**config.mk**
```make
export PLATFORM = asap7
export DESIGN_NAME = output_arbiter
export DESIGN_NICKNAME = d
export VERILOG_FILES = /design/src/rtl/output_arbiter.sv
export SDC_FILE = /design/constraint.sdc
export NUM_CORES = 1
export LEC_CHECK = 0
export ABC_AREA = 1
export BUFFER_PORTS_ARGS = -buffer_cell BUFx4_ASAP7_75t_R
export CAP_MARGIN = 15
export CORE_AREA = 1 1 13.4 22.8
export CORNER = BC
export CTS_CLUSTER_SIZE = 30
export DETAILED_ROUTE_END_ITERATION = 16
export DIE_AREA = 0 0 14.4 23.8
export PLACE_DENSITY_LB_ADDON = 0.15
export SYNTH_ARGS = -nofsm -noshare
export SYNTH_HDL_FRONTEND = slang
export SYNTH_SLANG_ARGS = --single-unit
```
**constraint.sdc**
```tcl
# times in ps, capacitances in fF
create_clock -name clk_i -period 1255 [get_ports clk_i]
set_clock_uncertainty 5 [all_clocks]
set_input_delay 313.75 -clock clk_i [delete_from_list [all_inputs] [get_ports clk_i]]
set_output_delay 313.75 -clock clk_i [all_outputs]
set_load 2 [all_outputs]
```
**src/rtl/output_arbiter.sv**
```systemverilog
// Output-port arbiter: round-robin selection among NUM_REQ input interfaces into a one-flit
// output buffer with send/ready handshake. Define OUT_ARB_PKT_CNT_EN to build the flit counter.
module output_arbiter #(
    parameter int unsigned DATA_WIDTH = 64,
    parameter int unsigned NUM_REQ    = 5,
    parameter int unsigned CNT_WIDTH  = 16
) (
    input  logic                          clk_i,
    input  logic                          rst_ni,
    input  logic [NUM_REQ-1:0]            req_i,
    input  logic [NUM_REQ*DATA_WIDTH-1:0] datai_i,
    output logic [NUM_REQ-1:0]            grant_o,
    output logic                          so_o,
    input  logic                          ro_i,
    output logic [DATA_WIDTH-1:0]         datao_o,
    output logic [CNT_WIDTH-1:0]          pkt_cnt_o
);
    localparam int unsigned     PtrW    = (NUM_REQ > 1) ? $clog2(NUM_REQ) : 1;
    localparam logic [PtrW-1:0] LastIdx = PtrW'(NUM_REQ - 1);

    typedef enum logic {StEmpty, StFull} state_e;

    state_e                state_q, state_d;
    logic [PtrW-1:0]       ptr_q, ptr_d;
    logic [DATA_WIDTH-1:0] data_q, data_d;
    logic [PtrW-1:0]       winner, idx;
    logic                  found, consume, load;

    // Rotating-priority search; the index wraps at NUM_REQ-1, never visiting unused codes.
    always_comb begin
        winner = '0;
        found  = 1'b0;
        idx    = ptr_q;
        for (int unsigned k = 0; k < NUM_REQ; k++) begin
            if (!found && req_i[idx]) begin
                found  = 1'b1;
                winner = idx;
            end
            idx = (idx == LastIdx) ? '0 : idx + 1'b1;
        end
    end

    assign so_o    = (state_q == StFull);
    assign consume = so_o && ro_i;
    // Gating with rst_ni keeps grant low while reset is held.
    assign load    = found && rst_ni && ((state_q == StEmpty) || consume);

    always_comb begin
        grant_o = '0;
        if (load) grant_o[winner] = 1'b1;
    end

    always_comb begin
        state_d = state_q;
        ptr_d   = ptr_q;
        data_d  = data_q;
        if (load) begin
            state_d = StFull;
            ptr_d   = (winner == LastIdx) ? '0 : winner + 1'b1;
            data_d  = datai_i[winner*DATA_WIDTH +: DATA_WIDTH];
        end else if (consume) begin
            state_d = StEmpty;
        end
    end

    always_ff @(posedge clk_i or negedge rst_ni) begin
        if (!rst_ni) begin
            state_q <= StEmpty;
            ptr_q   <= '0;
            data_q  <= '0;
        end else begin
            state_q <= state_d;
            ptr_q   <= ptr_d;
            data_q  <= data_d;
        end
    end

    assign datao_o = data_q;

`ifdef OUT_ARB_PKT_CNT_EN
    logic [CNT_WIDTH-1:0] cnt_q;

    always_ff @(posedge clk_i or negedge rst_ni) begin
        if (!rst_ni) begin
            cnt_q <= '0;
        end else if (consume) begin
            cnt_q <= cnt_q + 1'b1;
        end
    end

    assign pkt_cnt_o = cnt_q;
`else
    assign pkt_cnt_o = '0;
`endif

endmodule
```
## Word-level counts from Yosys, hierarchy flattened

Cells that the tools add are included.

- Output and inout port bits: 86
- Logic and storage cells: 66
- Memories kept: 0
- RAM bits: 0
- ROM bits: 0
- Input bits: 328
- Bits in latches: 0
- Register bits after elaboration: 68

- Div/mod/pow operators: 0
- Reduce and logical (&&, ||, !) cells: 14
- Multiplexer cells: 30
- Bitwise operators: 1
- Multipliers: 0
- Order comparisons: 7
- Shift-type cells: 1
- Eq/ne operators: 5
- $add $sub $neg: 5

Operators with widths:

| kind | number |
|---|---|
| $shiftx A320 B10 Y64 | 1 |
| $mux W3 | 10 |
| $lt A3 B4 Y1 const B | 6 |
| $add A3 B1 Y3 const B | 5 |
| $bmux W1 S3 | 5 |
| $eq A3 B3 Y1 const B | 5 |
| $mux W1 | 13 |
| $logic_and A1 B1 Y1 | 8 |
| $mux W5 | 1 |
| $logic_not A1 Y1 | 4 |
| $demux W1 S3 | 1 |
| $ge A3 B1 Y1 const B | 1 |
| $reduce_bool A2 Y1 | 1 |
| $logic_or A1 B1 Y1 | 1 |
| $not A1 Y1 | 1 |

## Depth between registers and ports, before layout

Gate-level depths: netlist of the first run.

- Depth in word-level cells: 20
- Depth in mapped cells: 20
- Mapped depth without buffers: 17

## Worst setup path before layout of the first run

Ideal clock, no wire load.

- Path kind: input port to output port
- From: input port req_i[1]
- To: output port grant_o[0]
- Buffers on the path: 2
- Arrival: 555.9 ps
- Setup slack: 380.3 ps
- Stages on the path: 15
- Data required time: 936.2 ps
- Cell sequence: BUFx2 NAND2x1 AOI21x1 OAI21x1 NAND2x1 INVx1 NAND3x1 NOR2x1 NAND2x1 NOR2x1 NAND2x1 NAND3x1 NOR2x1 BUFx3 AND3x1

- Cells in the longest elaborated chain, start to end: 20
- Elaborated cells on any way between the ends: 36
- Classes of those cells: order compare (2); mux (23); reduce/logical (11)

Ends and longest elaborated chain:

| element | RTL line | RTL |
|---|---|---|
| start: declaration | 10 | `input logic [NUM_REQ-1:0] req_i,` |
| $bmux W1 S3 | 35 | `if (!found && req_i[idx]) begin` |
| $mux W1 (not written as such) | 35 |  |
| $mux W1 | 35 |  |
| $logic_not A1 Y1 | 35 |  |
| $logic_and A1 B1 Y1 | 35 |  |
| $mux W1 | 35 |  |
| $logic_not A1 Y1 | 35 |  |
| $logic_and A1 B1 Y1 | 35 |  |
| [4 not listed] | -- |  |
| $logic_not A1 Y1 | 35 |  |
| $logic_and A1 B1 Y1 | 35 |  |
| $mux W3 | 35 |  |
| $lt A3 B4 Y1 (not written as such) / $ge A3 B1 Y1 (equally long branches) | 50 | `if (load) grant_o[winner] = 1'b1;` |
| $logic_and A1 B1 Y1 (not written as such) | 50 |  |
| $mux W1 (not written as such) | 50 |  |
| $demux W1 S3 | 50 |  |
| $mux W5 (*) | 50 |  |
| end: declaration | 12 | `output logic [NUM_REQ-1:0] grant_o,` |

Every way passes the cells marked *; elsewhere a longest branch is shown, timed or not. The select of a mux whose other input is x is not followed.

## Final worst setup path of the first run

- From: input port req_i[2]
- To: output port grant_o[2]

The elaborated chain is that of the path after synthesis.

==> flow_results.xml, run 1 <==
<?xml version="1.0" encoding="UTF-8"?>
<metrics>
  <group name="synthesis">
    <metric name="yosys-top-cells-area" unit="">DFFASRHQNx1_ASAP7_75t_R (22%), NAND2x1_ASAP7_75t_R (21%), AOI21x1_ASAP7_75t_R (14%)</metric>
    <metric name="area_share_of_xor_xnor_cells_in_the_synthesized_design" unit="%">0.272</metric>
    <metric name="synth_compound_area_share" unit="%">32.4</metric>
    <metric name="synth_cell_type_count" unit="">34</metric>
    <metric name="synth_comb_area_leader" unit="">simple AND/OR/NAND/NOR gates</metric>
    <metric name="yosys.area_share.adder" unit="%">0.222</metric>
    <metric name="ys_ff_latch" unit="">68</metric>
    <metric name="yosys.area_share.simple" unit="%">34.3</metric>
    <metric name="yosys_warnings" unit="">1</metric>
    <metric name="synth.cell_area" unit="um^2">118</metric>
    <metric name="synthesis.area_per_instance" unit="um^2">0.118</metric>
    <metric name="post-synth-top-area-cell" unit="">DFFASRHQNx1_ASAP7_75t_R</metric>
    <metric name="netlist.area_leader.share" unit="%">21.8</metric>
    <metric name="ys_seq_area_share" unit="%">21.8</metric>
    <metric name="post_synth_inst_count" unit="">1002</metric>
  </group>
  <group name="place">
    <metric name="dp.cells" unit="">1561</metric>
    <metric name="post-dp-hpwl" unit="um">2950</metric>
    <metric name="placement.io_buffers" unit="">397</metric>
    <metric name="gp_congestion" unit="">0.586</metric>
  </group>
  <group name="cells_and_area">
    <metric name="fillers" unit="">1565</metric>
    <metric name="antenna-diode-count" unit="">0</metric>
    <metric name="nNetsFinal" unit="">1740</metric>
    <metric name="post_layout_nonfiller_instances" unit="">1577</metric>
    <metric name="share_of_post_route_cells_with_drive_strength_above_1" unit="%">32.5</metric>
    <metric name="area_growth_syn_to_layout" unit="%">38.2</metric>
  </group>
  <group name="detailed_routing">
    <metric name="wl_m3" unit="um">1730</metric>
    <metric name="drt-total-wl" unit="um">3630</metric>
    <metric name="vias_per_cell" unit="">6.54</metric>
    <metric name="detail_route.wirelength.m2" unit="um">1080</metric>
    <metric name="detailedRoute.firstPassIterationCount" unit="">4</metric>
    <metric name="drt_iter0_drc" unit="">156</metric>
    <metric name="drcViolationCount" unit="">0</metric>
    <metric name="wl_m4" unit="um">515</metric>
    <metric name="post_drt_wl_per_cell" unit="um">2.30</metric>
    <metric name="via_total_after_detailed_routing" unit="">10300</metric>
    <metric name="route.antenna.remaining_nets" unit="">0</metric>
  </group>
  <group name="clock_tree">
    <metric name="cts_max_level" unit="">3</metric>
    <metric name="buffers_from_clock_root_to_sink_at_most" unit="">2</metric>
    <metric name="root_buffer" unit="">BUFx8_ASAP7_75t_R</metric>
    <metric name="cts-buffers-inserted" unit="">9</metric>
    <metric name="worstSkewPairLatency" unit="ps">41</metric>
    <metric name="cts_sinks" unit="">68</metric>
    <metric name="post_cts.repair.setup_buffers" unit="">0</metric>
    <metric name="clk_pin_slew_worst_paths" unit="ps">11</metric>
    <metric name="post_cts_resized" unit="">0</metric>
    <metric name="holdBufCountCts" unit="">0</metric>
    <metric name="cts_tree" unit="">built</metric>
  </group>
  <group name="global_routing">
    <metric name="grt.total_usage" unit="%">12.9</metric>
    <metric name="grt_start_max_net_pins" unit="">70</metric>
    <metric name="wire_length_of_the_first_global_routing_pass" unit="um">5460</metric>
    <metric name="grt.overflow.total" unit="">0</metric>
    <metric name="first_global_vias" unit="">10200</metric>
  </group>
  <group name="die">
    <metric name="io_pins" unit="">414</metric>
    <metric name="rows" unit="">80</metric>
    <metric name="die_w" unit="um">14.4</metric>
    <metric name="start_util" unit="%">44.2</metric>
    <metric name="coreArea" unit="um^2">267</metric>
    <metric name="dieArea" unit="um^2">343</metric>
    <metric name="die-height" unit="um">23.8</metric>
  </group>
  <group name="worst_hold_path">
    <metric name="min_delay_path_class" unit="">flop to flop</metric>
  </group>
  <group name="worst_setup_path">
    <metric name="critPathLaunchType" unit="">primary input</metric>
    <metric name="reg2reg_slack" unit="ps">647</metric>
    <metric name="critical_path.endpoint_type" unit="">output port</metric>
    <metric name="arrival" unit="ps">688</metric>
    <metric name="worst_ep_required_time" unit="ps">936</metric>
    <metric name="max_fo_critical_path" unit="">43</metric>
    <metric name="critPathKind" unit="">primary input to output port</metric>
  </group>
  <group name="sta">
    <metric name="finalMaxSlewViolations" unit="">0</metric>
    <metric name="holdWs" unit="ps">43.2</metric>
    <metric name="fmax" unit="GHz">0.993</metric>
    <metric name="worst-slew-pin-transition" unit="ps">232</metric>
    <metric name="finalSetupViolCount" unit="">0</metric>
    <metric name="fin_hold_viols" unit="">0</metric>
    <metric name="fin_crit" unit="ps">1007</metric>
    <metric name="worst_slew_margin_rel" unit="%">27.6</metric>
    <metric name="finalSetupTns" unit="ps">0</metric>
    <metric name="layout_worst_path_cycle_share" unit="%">80.2</metric>
    <metric name="grt_setup_unrepaired" unit="">false</metric>
  </group>
  <group name="job">
    <metric name="max_cap_violations" unit="">0</metric>
  </group>
  <group name="outcome">
    <metric name="outcome" unit="">finished, final reports clean</metric>
  </group>
</metrics>
-- cells in the mapped netlist --
cell / instances
OAI21x1_ASAP7_75t_R: 105
INVx2_ASAP7_75t_R: 7
AND2x4_ASAP7_75t_R: 1
XNOR2x2_ASAP7_75t_R: 1
OA211x2_ASAP7_75t_R: 1
AO21x1_ASAP7_75t_R: 28
OA21x2_ASAP7_75t_R: 3
AND3x1_ASAP7_75t_R: 5
XOR2x2_ASAP7_75t_R: 1
AND2x2_ASAP7_75t_R: 5
AOI21x1_ASAP7_75t_R: 146
BUFx5_ASAP7_75t_R: 1
BUFx2_ASAP7_75t_R: 52
OR2x2_ASAP7_75t_R: 1
BUFx3_ASAP7_75t_R: 31
OR4x1_ASAP7_75t_R: 1
BUFx4_ASAP7_75t_R: 1
MAJx2_ASAP7_75t_R: 2
INVx1_ASAP7_75t_R: 112
NAND2x2_ASAP7_75t_R: 5
AOI22x1_ASAP7_75t_R: 41
INVx4_ASAP7_75t_R: 1
TIELOx1_ASAP7_75t_R: 1
BUFx6f_ASAP7_75t_R: 3
BUFx4f_ASAP7_75t_R: 3
NOR3x1_ASAP7_75t_R: 26
NAND3x1_ASAP7_75t_R: 51
NOR2x2_ASAP7_75t_R: 3
NOR2x1_ASAP7_75t_R: 16
TIEHIx1_ASAP7_75t_R: 1
AO22x1_ASAP7_75t_R: 1
OR3x1_ASAP7_75t_R: 1
DFFASRHQNx1_ASAP7_75t_R: 68
NAND2x1_ASAP7_75t_R: 277
-- cell families after synthesis --
logic type,Yosys count
compound gates,325
xor+xnor,2
fa+ha+maj,2
buf+inv,211
flops,68
other cells,2
simple gates,392
-- worst max-delay path: stages --
cell and delay, ps:
BUFx4_ASAP7_75t_R 19, NAND2x1_ASAP7_75t_R 10, AOI21x1_ASAP7_75t_R 13, OAI21x1_ASAP7_75t_R 19, NAND2x1_ASAP7_75t_R 18, NOR3x1_ASAP7_75t_R 17
NAND2x1_ASAP7_75t_R 15, OAI21x1_ASAP7_75t_R 17, NOR2x2_ASAP7_75t_R 32, NAND2x2_ASAP7_75t_R 60, INVx3_ASAP7_75t_R 80, AND3x1_ASAP7_75t_R 33
BUFx4_ASAP7_75t_R 21
-- flip-flops by register name (all words and copies together), names as in the netlist --
register	count
datao_o	64
ptr_q	3
so_o	1
-- per-stage QoR --
step                      area, um^2  setup slack (ps)  util, %
after floorplan                  122               380        -
after global placement           161               248     60.2
after detailed placement         161               246     60.2
after CTS                        163               245     61.1
after global routing             163               232     61.1
final                            163               248     61.1
-- layer usage --
metal	track usage, %	vias up
M1	-	3985
M2	23.3	5363
M3	25.7	730
M4	7.72	227
M5	6.75	2
M6	0	0
M7	0	-
-- final timing paths --
path                       cells past startpoint           to   startpoint
min                                            3  datao_o[61]  datao_o[61]
min in group asynchronous                      1  datao_o[24]       rst_ni
min reg2reg                                    3  datao_o[61]  datao_o[61]
max                                           13   grant_o[2]     req_i[2]
max reg2reg                                   17  datao_o[61]     ptr_q[0]
max in group asynchronous                      1  datao_o[33]       rst_ni
-- layout by cell type (no fill, tap or decap), drive strengths merged, types with 2 or more instances in the layout --
| cell type | synthesis | routed |
|---|---|---|
| AND3 | 5 | 5 |
| NAND3 | 51 | 51 |
| INV | 120 | 123 |
| NOR2 | 19 | 19 |
| MAJ | 2 | 2 |
| AOI22 | 41 | 41 |
| NAND2 | 282 | 282 |
| OA21 | 3 | 3 |
| DFFASRHQN | 68 | 68 |
| TIELO | 1 | 16 |
| AND2 | 6 | 6 |
| TIEHI | 1 | 68 |
| AO21 | 28 | 28 |
| BUF | 91 | 421 |
| OAI21 | 105 | 105 |
| AOI21 | 146 | 146 |
| NOR3 | 26 | 26 |
-- cell type report --
class	instances	area [um^2]	share of cell area, %
Multi-Input combinational cell	721	79.7	48.9
Timing Repair Buffer	408	41.5	25.4
Sequential cell	68	25.8	15.8
Inverter	120	5.41	3.32
Tap cell	160	4.67	2.86
Tie cell	84	3.67	2.25
Clock buffer	13	2.17	1.33
Clock inverter	3	0.233	0.143
Power of run 1 is not shown: default switching activity piles up to over one toggle a cycle in this logic, so the estimate is an artifact.
==> inputs of run 2 (changes only) <==
==> constraint.sdc (replaced) <==
# times in ps, capacitances in fF
create_clock -name clk_i -period 820 [get_ports clk_i]
set_clock_uncertainty 5 [all_clocks]
set_input_delay 205 -clock clk_i [delete_from_list [all_inputs] [get_ports clk_i]]
set_output_delay 205 -clock clk_i [all_outputs]
set_load 2 [all_outputs]
==> run 2 against run 1 <==
Flip-flop and latch count did not move; global-route usage rose by 0.20 points; clock-buffer cell count rose by 3; utilization rose by 0.16 points; die area did not move; via count rose by 0.57%; non-clock buffer count rose by 2; cell count rose by 0.13%; critical path depth fell by 1; critical endpoint is now grant_o[3].
==> flow_results.xml, run 2 (same netlist as run 1, synthesis figures left out) <==
<?xml version="1.0" encoding="UTF-8"?>
<metrics>
  <group name="cells_and_area">
    <metric name="area_growth_syn_to_layout" unit="%">38.6</metric>
    <metric name="nNetsFinal" unit="">1742</metric>
    <metric name="antenna-diode-count" unit="">0</metric>
    <metric name="share_of_post_route_cells_with_drive_strength_above_1" unit="%">32.6</metric>
    <metric name="fillers" unit="">1588</metric>
    <metric name="layout.cells.most_common_list" unit="">BUFx4_ASAP7_75t_R (397), NAND2x1_ASAP7_75t_R (276), AOI21x1_ASAP7_75t_R (146), INVx1_ASAP7_75t_R (112), OAI21x1_ASAP7_75t_R (105)</metric>
    <metric name="layout_commonest_cell" unit="">BUFx4_ASAP7_75t_R</metric>
    <metric name="largest_register_ffs" unit="">64</metric>
  </group>
  <group name="clock_tree">
    <metric name="cts-buffers-inserted" unit="">9</metric>
    <metric name="root_buffer" unit="">BUFx8_ASAP7_75t_R</metric>
    <metric name="cts_sinks" unit="">68</metric>
    <metric name="clk_pin_slew_worst_paths" unit="ps">11</metric>
    <metric name="cts_tree" unit="">built</metric>
    <metric name="post_cts.repair.setup_buffers" unit="">0</metric>
    <metric name="holdBufCountCts" unit="">0</metric>
    <metric name="cts_max_level" unit="">3</metric>
    <metric name="worstSkewPairLatency" unit="ps">42</metric>
    <metric name="buffers_from_clock_root_to_sink_at_most" unit="">2</metric>
    <metric name="post_cts_resized" unit="">0</metric>
  </group>
  <group name="global_routing">
    <metric name="grt.total_usage" unit="%">13.1</metric>
    <metric name="first_global_vias" unit="">10200</metric>
    <metric name="wire_length_of_the_first_global_routing_pass" unit="um">5540</metric>
    <metric name="grt.overflow.total" unit="">0</metric>
    <metric name="grt_start_max_net_pins" unit="">88</metric>
  </group>
  <group name="sta">
    <metric name="finalMaxSlewViolations" unit="">0</metric>
    <metric name="finalSetupTns" unit="ps">0</metric>
    <metric name="finalSetupViolCount" unit="">0</metric>
    <metric name="worst-slew-pin-transition" unit="ps">264</metric>
    <metric name="layout_worst_path_cycle_share" unit="%">84.7</metric>
    <metric name="worst_slew_margin_rel" unit="%">17.5</metric>
    <metric name="grt_setup_unrepaired" unit="">false</metric>
    <metric name="holdWs" unit="ps">43.4</metric>
    <metric name="fin_hold_viols" unit="">0</metric>
    <metric name="fmax" unit="GHz">1.44</metric>
    <metric name="fin_crit" unit="ps">694</metric>
  </group>
  <group name="worst_setup_path">
    <metric name="worst_ep_required_time" unit="ps">610</metric>
    <metric name="critPathTopFamily" unit="">simple AND/OR/NAND/NOR gates</metric>
    <metric name="reg2reg_depth" unit="">17</metric>
    <metric name="timing.critical_path.depth" unit="">12</metric>
    <metric name="critPathKind" unit="">primary input to output port</metric>
    <metric name="timing.critical_path.slowest_cell_delay" unit="ps">32</metric>
    <metric name="critical_path_source" unit="">req_i[4]</metric>
    <metric name="r2r-start" unit="">ptr_q[0]</metric>
    <metric name="cp_num_buf_inv" unit="">4</metric>
    <metric name="reg2reg_slack" unit="ps">279</metric>
    <metric name="critPathSlowestCell" unit="">NOR2x2_ASAP7_75t_R</metric>
    <metric name="critical_path.cell_chain" unit="">BUFx4 -&gt; INVx1 -&gt; OR4x1 -&gt; NAND2x1 -&gt; NOR3x1 -&gt; NAND2x1 -&gt; NOR3x1 -&gt; NOR2x2 -&gt; NAND2x2 -&gt; BUFx6f -&gt; AND3x1 -&gt; BUFx4</metric>
    <metric name="endpoint" unit="">grant_o[3]</metric>
    <metric name="max_fo_critical_path" unit="">60</metric>
    <metric name="critPathLaunchType" unit="">primary input</metric>
    <metric name="r2r-end" unit="">datao_o[31]</metric>
    <metric name="arrival" unit="ps">484</metric>
    <metric name="critical_path.endpoint_type" unit="">output port</metric>
  </group>
  <group name="place">
    <metric name="post-dp-hpwl" unit="um">2900</metric>
    <metric name="placement.io_buffers" unit="">397</metric>
    <metric name="gp_congestion" unit="">0.575</metric>
  </group>
  <group name="detailed_routing">
    <metric name="via_total_after_detailed_routing" unit="">10400</metric>
    <metric name="drt-total-wl" unit="um">3670</metric>
    <metric name="drcViolationCount" unit="">0</metric>
    <metric name="vias_per_cell" unit="">6.56</metric>
    <metric name="detailedRoute.firstPassIterationCount" unit="">6</metric>
    <metric name="route.antenna.remaining_nets" unit="">0</metric>
    <metric name="post_drt_wl_per_cell" unit="um">2.32</metric>
    <metric name="drt_iter0_drc" unit="">150</metric>
  </group>
  <group name="die">
    <metric name="coreArea" unit="um^2">267</metric>
    <metric name="die_w" unit="um">14.4</metric>
    <metric name="die-height" unit="um">23.8</metric>
    <metric name="start_util" unit="%">44.2</metric>
    <metric name="io_pins" unit="">414</metric>
    <metric name="rows" unit="">80</metric>
    <metric name="dieArea" unit="um^2">343</metric>
  </group>
  <group name="job">
    <metric name="max_cap_violations" unit="">0</metric>
  </group>
  <group name="outcome">
    <metric name="outcome" unit="">finished, final reports clean</metric>
  </group>
  <group name="worst_hold_path">
    <metric name="min_delay_path_class" unit="">flop to flop</metric>
  </group>
</metrics>
-- run 2: layout make-up --
| type | count | area, um^2 | area share [%] |
|---|---|---|---|
| well taps | 160 | 4.67 | 2.85 |
| tie cells | 84 | 3.67 | 2.25 |
| clock buffers | 16 | 2.55 | 1.56 |
| flip-flops and latches | 68 | 25.8 | 15.8 |
| inverters | 120 | 5.41 | 3.31 |
| multi-input cells | 721 | 79.7 | 48.7 |
| repair buffers | 410 | 41.8 | 25.5 |
-- run 2: worst min-delay path, cell delays in order (launching register included) --
cell and delay (ps):
DFFASRHQNx1_ASAP7_75t_R 38, INVx1_ASAP7_75t_R 9, AOI22x1_ASAP7_75t_R 9, NAND2x1_ASAP7_75t_R 5
-- run 2: layer usage --
metal / vias to the layer above / routed length, um / GRT usage (%)
M1: 3989 / - / -
M6: 0 / 0 / 0
M2: 5426 / 1080 / 23.8
M4: 195 / 526 / 8.07
M3: 756 / 1730 / 25.7
M7: - / 0 / 0
M5: 0 / 329 / 7.00
-- run 2: worst min-delay path by stage --
stage / start / to / slack (ps) / depth (start not counted)
2_1_floorplan: so_o / so_o / 46 / 2
3_3_place_gp: datao_o[30] / datao_o[30] / 43 / 3
3_5_place_dp: datao_o[55] / datao_o[55] / 43 / 3
4_1_cts: datao_o[12] / datao_o[12] / 44 / 3
5_1_grt: datao_o[27] / datao_o[27] / 45 / 3
6_report: datao_o[30] / datao_o[30] / 43 / 3
-- run 2: metrics by stage --
step	worst slack, ps	instances	area, um^2	utilization [%]
2_1_floorplan	163	1084	122	-
3_3_place_gp	126	1563	161	60.3
3_5_place_dp	120	1563	161	60.3
4_1_cts	120	1579	164	61.2
5_1_grt	112	1579	164	61.2
6_report	126	1579	164	61.2
Power of run 2 is left out for the same reason.
==> inputs of run 3 (changes only) <==
--- a/config.mk
+++ b/config.mk
@@ -5,14 +5,14 @@
 export SDC_FILE = /design/constraint.sdc
 export NUM_CORES = 1
 export LEC_CHECK = 0
-export ABC_AREA = 1
+export ABC_AREA = 0
 export BUFFER_PORTS_ARGS = -buffer_cell BUFx4_ASAP7_75t_R
 export CAP_MARGIN = 15
-export CORE_AREA = 1 1 13.4 22.8
+export CORE_AREA = 1 1 12.5 21.1
 export CORNER = BC
 export CTS_CLUSTER_SIZE = 30
 export DETAILED_ROUTE_END_ITERATION = 16
-export DIE_AREA = 0 0 14.4 23.8
+export DIE_AREA = 0 0 13.5 22.1
 export PLACE_DENSITY_LB_ADDON = 0.15
 export SYNTH_ARGS = -nofsm -noshare
 export SYNTH_HDL_FRONTEND = slang
==> constraint.sdc (replaced) <==
# times in ps, capacitances in fF
create_clock -name clk_i -period 678 [get_ports clk_i]
set_clock_uncertainty 5 [all_clocks]
set_input_delay 169.5 -clock clk_i [delete_from_list [all_inputs] [get_ports clk_i]]
set_output_delay 169.5 -clock clk_i [all_outputs]
set_load 2 [all_outputs]
==> run 3 against run 2 <==
Non-clock buffer count is 2 higher; sequential share of layout area is 2.1 points higher; worst setup slack worse by 92 ps; critical endpoint is now grant_o[1]; highest routed layer unchanged; largest cell class unchanged; cell count is 8.3% lower; global-route usage is 0.71 points higher; register-to-register slack worse by 140 ps; synthesized cell count is 11% lower; hold slack better by 10 ps; clock-buffer cell count is 2 lower.
==> flow_results.xml, run 3 <==
<?xml version="1.0" encoding="UTF-8"?>
<metrics>
  <group name="outcome">
    <metric name="outcome" unit="">finished, final reports clean</metric>
  </group>
  <group name="clock_tree">
    <metric name="post_cts_resized" unit="">0</metric>
    <metric name="holdBufCountCts" unit="">0</metric>
    <metric name="cts_max_level" unit="">3</metric>
    <metric name="cts_sinks" unit="">68</metric>
    <metric name="root_buffer" unit="">BUFx4_ASAP7_75t_R</metric>
    <metric name="cts_tree" unit="">built</metric>
    <metric name="clk_pin_slew_worst_paths" unit="ps">18</metric>
    <metric name="post_cts.repair.setup_buffers" unit="">0</metric>
    <metric name="worstSkewPairLatency" unit="ps">48</metric>
    <metric name="buffers_from_clock_root_to_sink_at_most" unit="">2</metric>
    <metric name="cts-buffers-inserted" unit="">9</metric>
  </group>
  <group name="worst_hold_path">
    <metric name="hold-path-cell-count" unit="">3</metric>
    <metric name="min_delay_path_class" unit="">flop to flop</metric>
    <metric name="worstHoldStart" unit="">datao_o[28]</metric>
    <metric name="worst_hold_path.endpoint" unit="">datao_o[28]</metric>
  </group>
  <group name="die">
    <metric name="coreArea" unit="um^2">229</metric>
    <metric name="start_util" unit="%">44.0</metric>
    <metric name="io_pins" unit="">414</metric>
    <metric name="rows" unit="">74</metric>
    <metric name="dieArea" unit="um^2">298</metric>
    <metric name="die-height" unit="um">22.1</metric>
    <metric name="die_w" unit="um">13.5</metric>
  </group>
  <group name="worst_setup_path">
    <metric name="critical_path.endpoint_type" unit="">output port</metric>
    <metric name="critical_path.cell_chain" unit="">BUFx4 -&gt; AND2x2 -&gt; AO21x1 -&gt; AOI221x1 -&gt; AND3x2 -&gt; AND5x1 -&gt; OA21x2 -&gt; NOR2x2 -&gt; BUFx6f -&gt; AND3x1 -&gt; BUFx4</metric>
    <metric name="critPathLaunchType" unit="">primary input</metric>
    <metric name="reg2reg_slack" unit="ps">136</metric>
    <metric name="reg2reg_depth" unit="">11</metric>
    <metric name="cpMostUsedCell" unit="">BUFx4_ASAP7_75t_R</metric>
    <metric name="cp_num_buf_inv" unit="">3</metric>
    <metric name="critPathSlowestCell" unit="">AOI221x1_ASAP7_75t_R</metric>
    <metric name="critPathTopFamily" unit="">simple AND/OR/NAND/NOR gates</metric>
    <metric name="max_fo_critical_path" unit="">84</metric>
    <metric name="critPathKind" unit="">primary input to output port</metric>
    <metric name="arrival" unit="ps">470</metric>
    <metric name="worst_ep_required_time" unit="ps">503</metric>
    <metric name="r2r-start" unit="">ptr_q[0]</metric>
    <metric name="r2r-end" unit="">datao_o[21]</metric>
    <metric name="timing.critical_path.slowest_cell_delay" unit="ps">41</metric>
  </group>
  <group name="synthesis">
    <metric name="synth_cell_type_count" unit="">39</metric>
    <metric name="netlist.area_leader.share" unit="%">25.6</metric>
    <metric name="yosys_most_used_dff" unit="">DFFASRHQNx1_ASAP7_75t_R</metric>
    <metric name="ys_seq_area_share" unit="%">25.6</metric>
    <metric name="yosys-top-cells-area" unit="">DFFASRHQNx1_ASAP7_75t_R (26%), OA21x2_ASAP7_75t_R (13%), OR3x1_ASAP7_75t_R (9.4%)</metric>
    <metric name="synth.cell_area" unit="um^2">101</metric>
    <metric name="synthesis.area_per_instance" unit="um^2">0.113</metric>
    <metric name="ys_ff_latch" unit="">68</metric>
    <metric name="yosys_warnings" unit="">1</metric>
    <metric name="synthArstFlopShare" unit="%">100</metric>
    <metric name="post_synth_inst_count" unit="">892</metric>
    <metric name="top_count_cell_post_synth" unit="">OA21x2_ASAP7_75t_R</metric>
    <metric name="synth.top_cells.by_count" unit="">OA21x2_ASAP7_75t_R (128), OR3x1_ASAP7_75t_R (108), AO21x1_ASAP7_75t_R (100), BUFx2_ASAP7_75t_R (94), AND2x2_ASAP7_75t_R (79)</metric>
    <metric name="post-synth-top-area-cell" unit="">DFFASRHQNx1_ASAP7_75t_R</metric>
  </group>
  <group name="sta">
    <metric name="fin_crit" unit="ps">644</metric>
    <metric name="fin_hold_viols" unit="">0</metric>
    <metric name="finalSetupViolCount" unit="">0</metric>
    <metric name="worst_slew_margin_rel" unit="%">29.5</metric>
    <metric name="finalSetupTns" unit="ps">0</metric>
    <metric name="worst-slew-pin-transition" unit="ps">226</metric>
    <metric name="layout_worst_path_cycle_share" unit="%">95.0</metric>
    <metric name="fmax" unit="GHz">1.55</metric>
    <metric name="grt_setup_unrepaired" unit="">false</metric>
    <metric name="finalMaxSlewViolations" unit="">0</metric>
  </group>
  <group name="place">
    <metric name="gp_congestion" unit="">0.584</metric>
    <metric name="post-dp-hpwl" unit="um">2640</metric>
    <metric name="placement.io_buffers" unit="">397</metric>
  </group>
  <group name="detailed_routing">
    <metric name="route.antenna.remaining_nets" unit="">0</metric>
    <metric name="detail_route.wirelength.m2" unit="um">1020</metric>
    <metric name="drt_iter0_drc" unit="">281</metric>
    <metric name="post_drt_wl_per_cell" unit="um">2.38</metric>
    <metric name="wl_m3" unit="um">1590</metric>
    <metric name="wl_m4" unit="um">495</metric>
    <metric name="via_total_after_detailed_routing" unit="">10300</metric>
    <metric name="drcViolationCount" unit="">0</metric>
    <metric name="detailedRoute.firstPassIterationCount" unit="">4</metric>
    <metric name="vias_per_cell" unit="">7.13</metric>
    <metric name="drt-total-wl" unit="um">3450</metric>
  </group>
  <group name="global_routing">
    <metric name="first_global_vias" unit="">9866</metric>
    <metric name="grt.overflow.total" unit="">0</metric>
    <metric name="grt_start_max_net_pins" unit="">85</metric>
    <metric name="grt.total_usage" unit="%">13.8</metric>
    <metric name="wire_length_of_the_first_global_routing_pass" unit="um">5140</metric>
  </group>
  <group name="cells_and_area">
    <metric name="nNetsFinal" unit="">1623</metric>
    <metric name="layout_commonest_cell" unit="">BUFx4_ASAP7_75t_R</metric>
    <metric name="largest_register_ffs" unit="">64</metric>
    <metric name="layout.cells.most_common_list" unit="">BUFx4_ASAP7_75t_R (406), OA21x2_ASAP7_75t_R (128), OR3x1_ASAP7_75t_R (108), AO21x1_ASAP7_75t_R (100), AND2x2_ASAP7_75t_R (79)</metric>
    <metric name="antenna-diode-count" unit="">0</metric>
    <metric name="fillers" unit="">1346</metric>
    <metric name="area_growth_syn_to_layout" unit="%">43.8</metric>
    <metric name="share_of_post_route_cells_with_drive_strength_above_1" unit="%">55.3</metric>
  </group>
  <group name="job">
    <metric name="max_cap_violations" unit="">0</metric>
  </group>
</metrics>
## run 3: cell types whose count changed after synthesis, sizes merged, moves of 75 or more
cell and delta:
OAI21 -102, NAND2 -274, AND3 +75, OA21 +125, AOI21 -143, OR3 +107
## run 3: cell type report
type                       instances  area, um^2  share of cell area [%]
multi-input combinational        646        63.8                    44.1
timing repair buffer             412        41.9                    29.0
sequential                        68        25.8                    17.8
tap                              148        4.32                    2.98
tie                               84        3.67                    2.54
inverter                          74        3.27                    2.26
clock buffer                      14        1.81                    1.25
clock inverter                     2       0.160                   0.111
## run 3: logic make-up after synthesis
family                 synth area share [%]
AND/OR/NAND/NOR                        28.8
AO/OA/AOI/OAI                          34.1
buffers and inverters                  11.0
flip-flops                             25.6
XOR/XNOR                              0.319
other                                0.0869
## run 3: through the flow
step	utilization [%]	hold slack [ps]	setup WS, ps	cell area (um^2)	cells
after floorplan	-	57.5	88.3	104	974
after global placement	62.4	53.1	38.4	143	1432
after detailed placement	62.4	53.3	36.5	143	1432
after CTS	63.3	53.4	36.5	145	1448
after global routing	63.3	55.9	22.5	145	1448
final	63.3	53.6	33.6	145	1448
## run 3: worst max-delay path by stage
stage / from / endpoint / cells past startpoint
2_1_floorplan: req_i[2] / grant_o[1] / 10
3_3_place_gp: req_i[2] / grant_o[1] / 11
3_5_place_dp: req_i[2] / grant_o[1] / 11
4_1_cts: req_i[2] / grant_o[1] / 11
5_1_grt: ptr_q[0] / grant_o[1] / 10
6_report: req_i[2] / grant_o[1] / 11
## run 3: worst reg2reg max path, stage by stage, from the launching register on
cell,delay [ps]
DFFASRHQNx1_ASAP7_75t_R,96
INVx2_ASAP7_75t_R,44
AO21x1_ASAP7_75t_R,33
AOI221x1_ASAP7_75t_R,41
AND3x2_ASAP7_75t_R,35
AND5x1_ASAP7_75t_R,32
OA21x2_ASAP7_75t_R,36
OR2x2_ASAP7_75t_R,39
BUFx3_ASAP7_75t_R,41
AND2x2_ASAP7_75t_R,92
OA22x2_ASAP7_75t_R,17
OA21x2_ASAP7_75t_R,16
## run 3: routing by layer
layer	up-vias	track usage [%]	part of all wire [%]
M2	5222	26.0	29
M6	0	0	0
M1	3890	-	-
M7	-	0	0
M4	290	7.21	14
M5	0	7.76	10
M3	919	27.0	46
Power of run 3 is left out for the same reason.
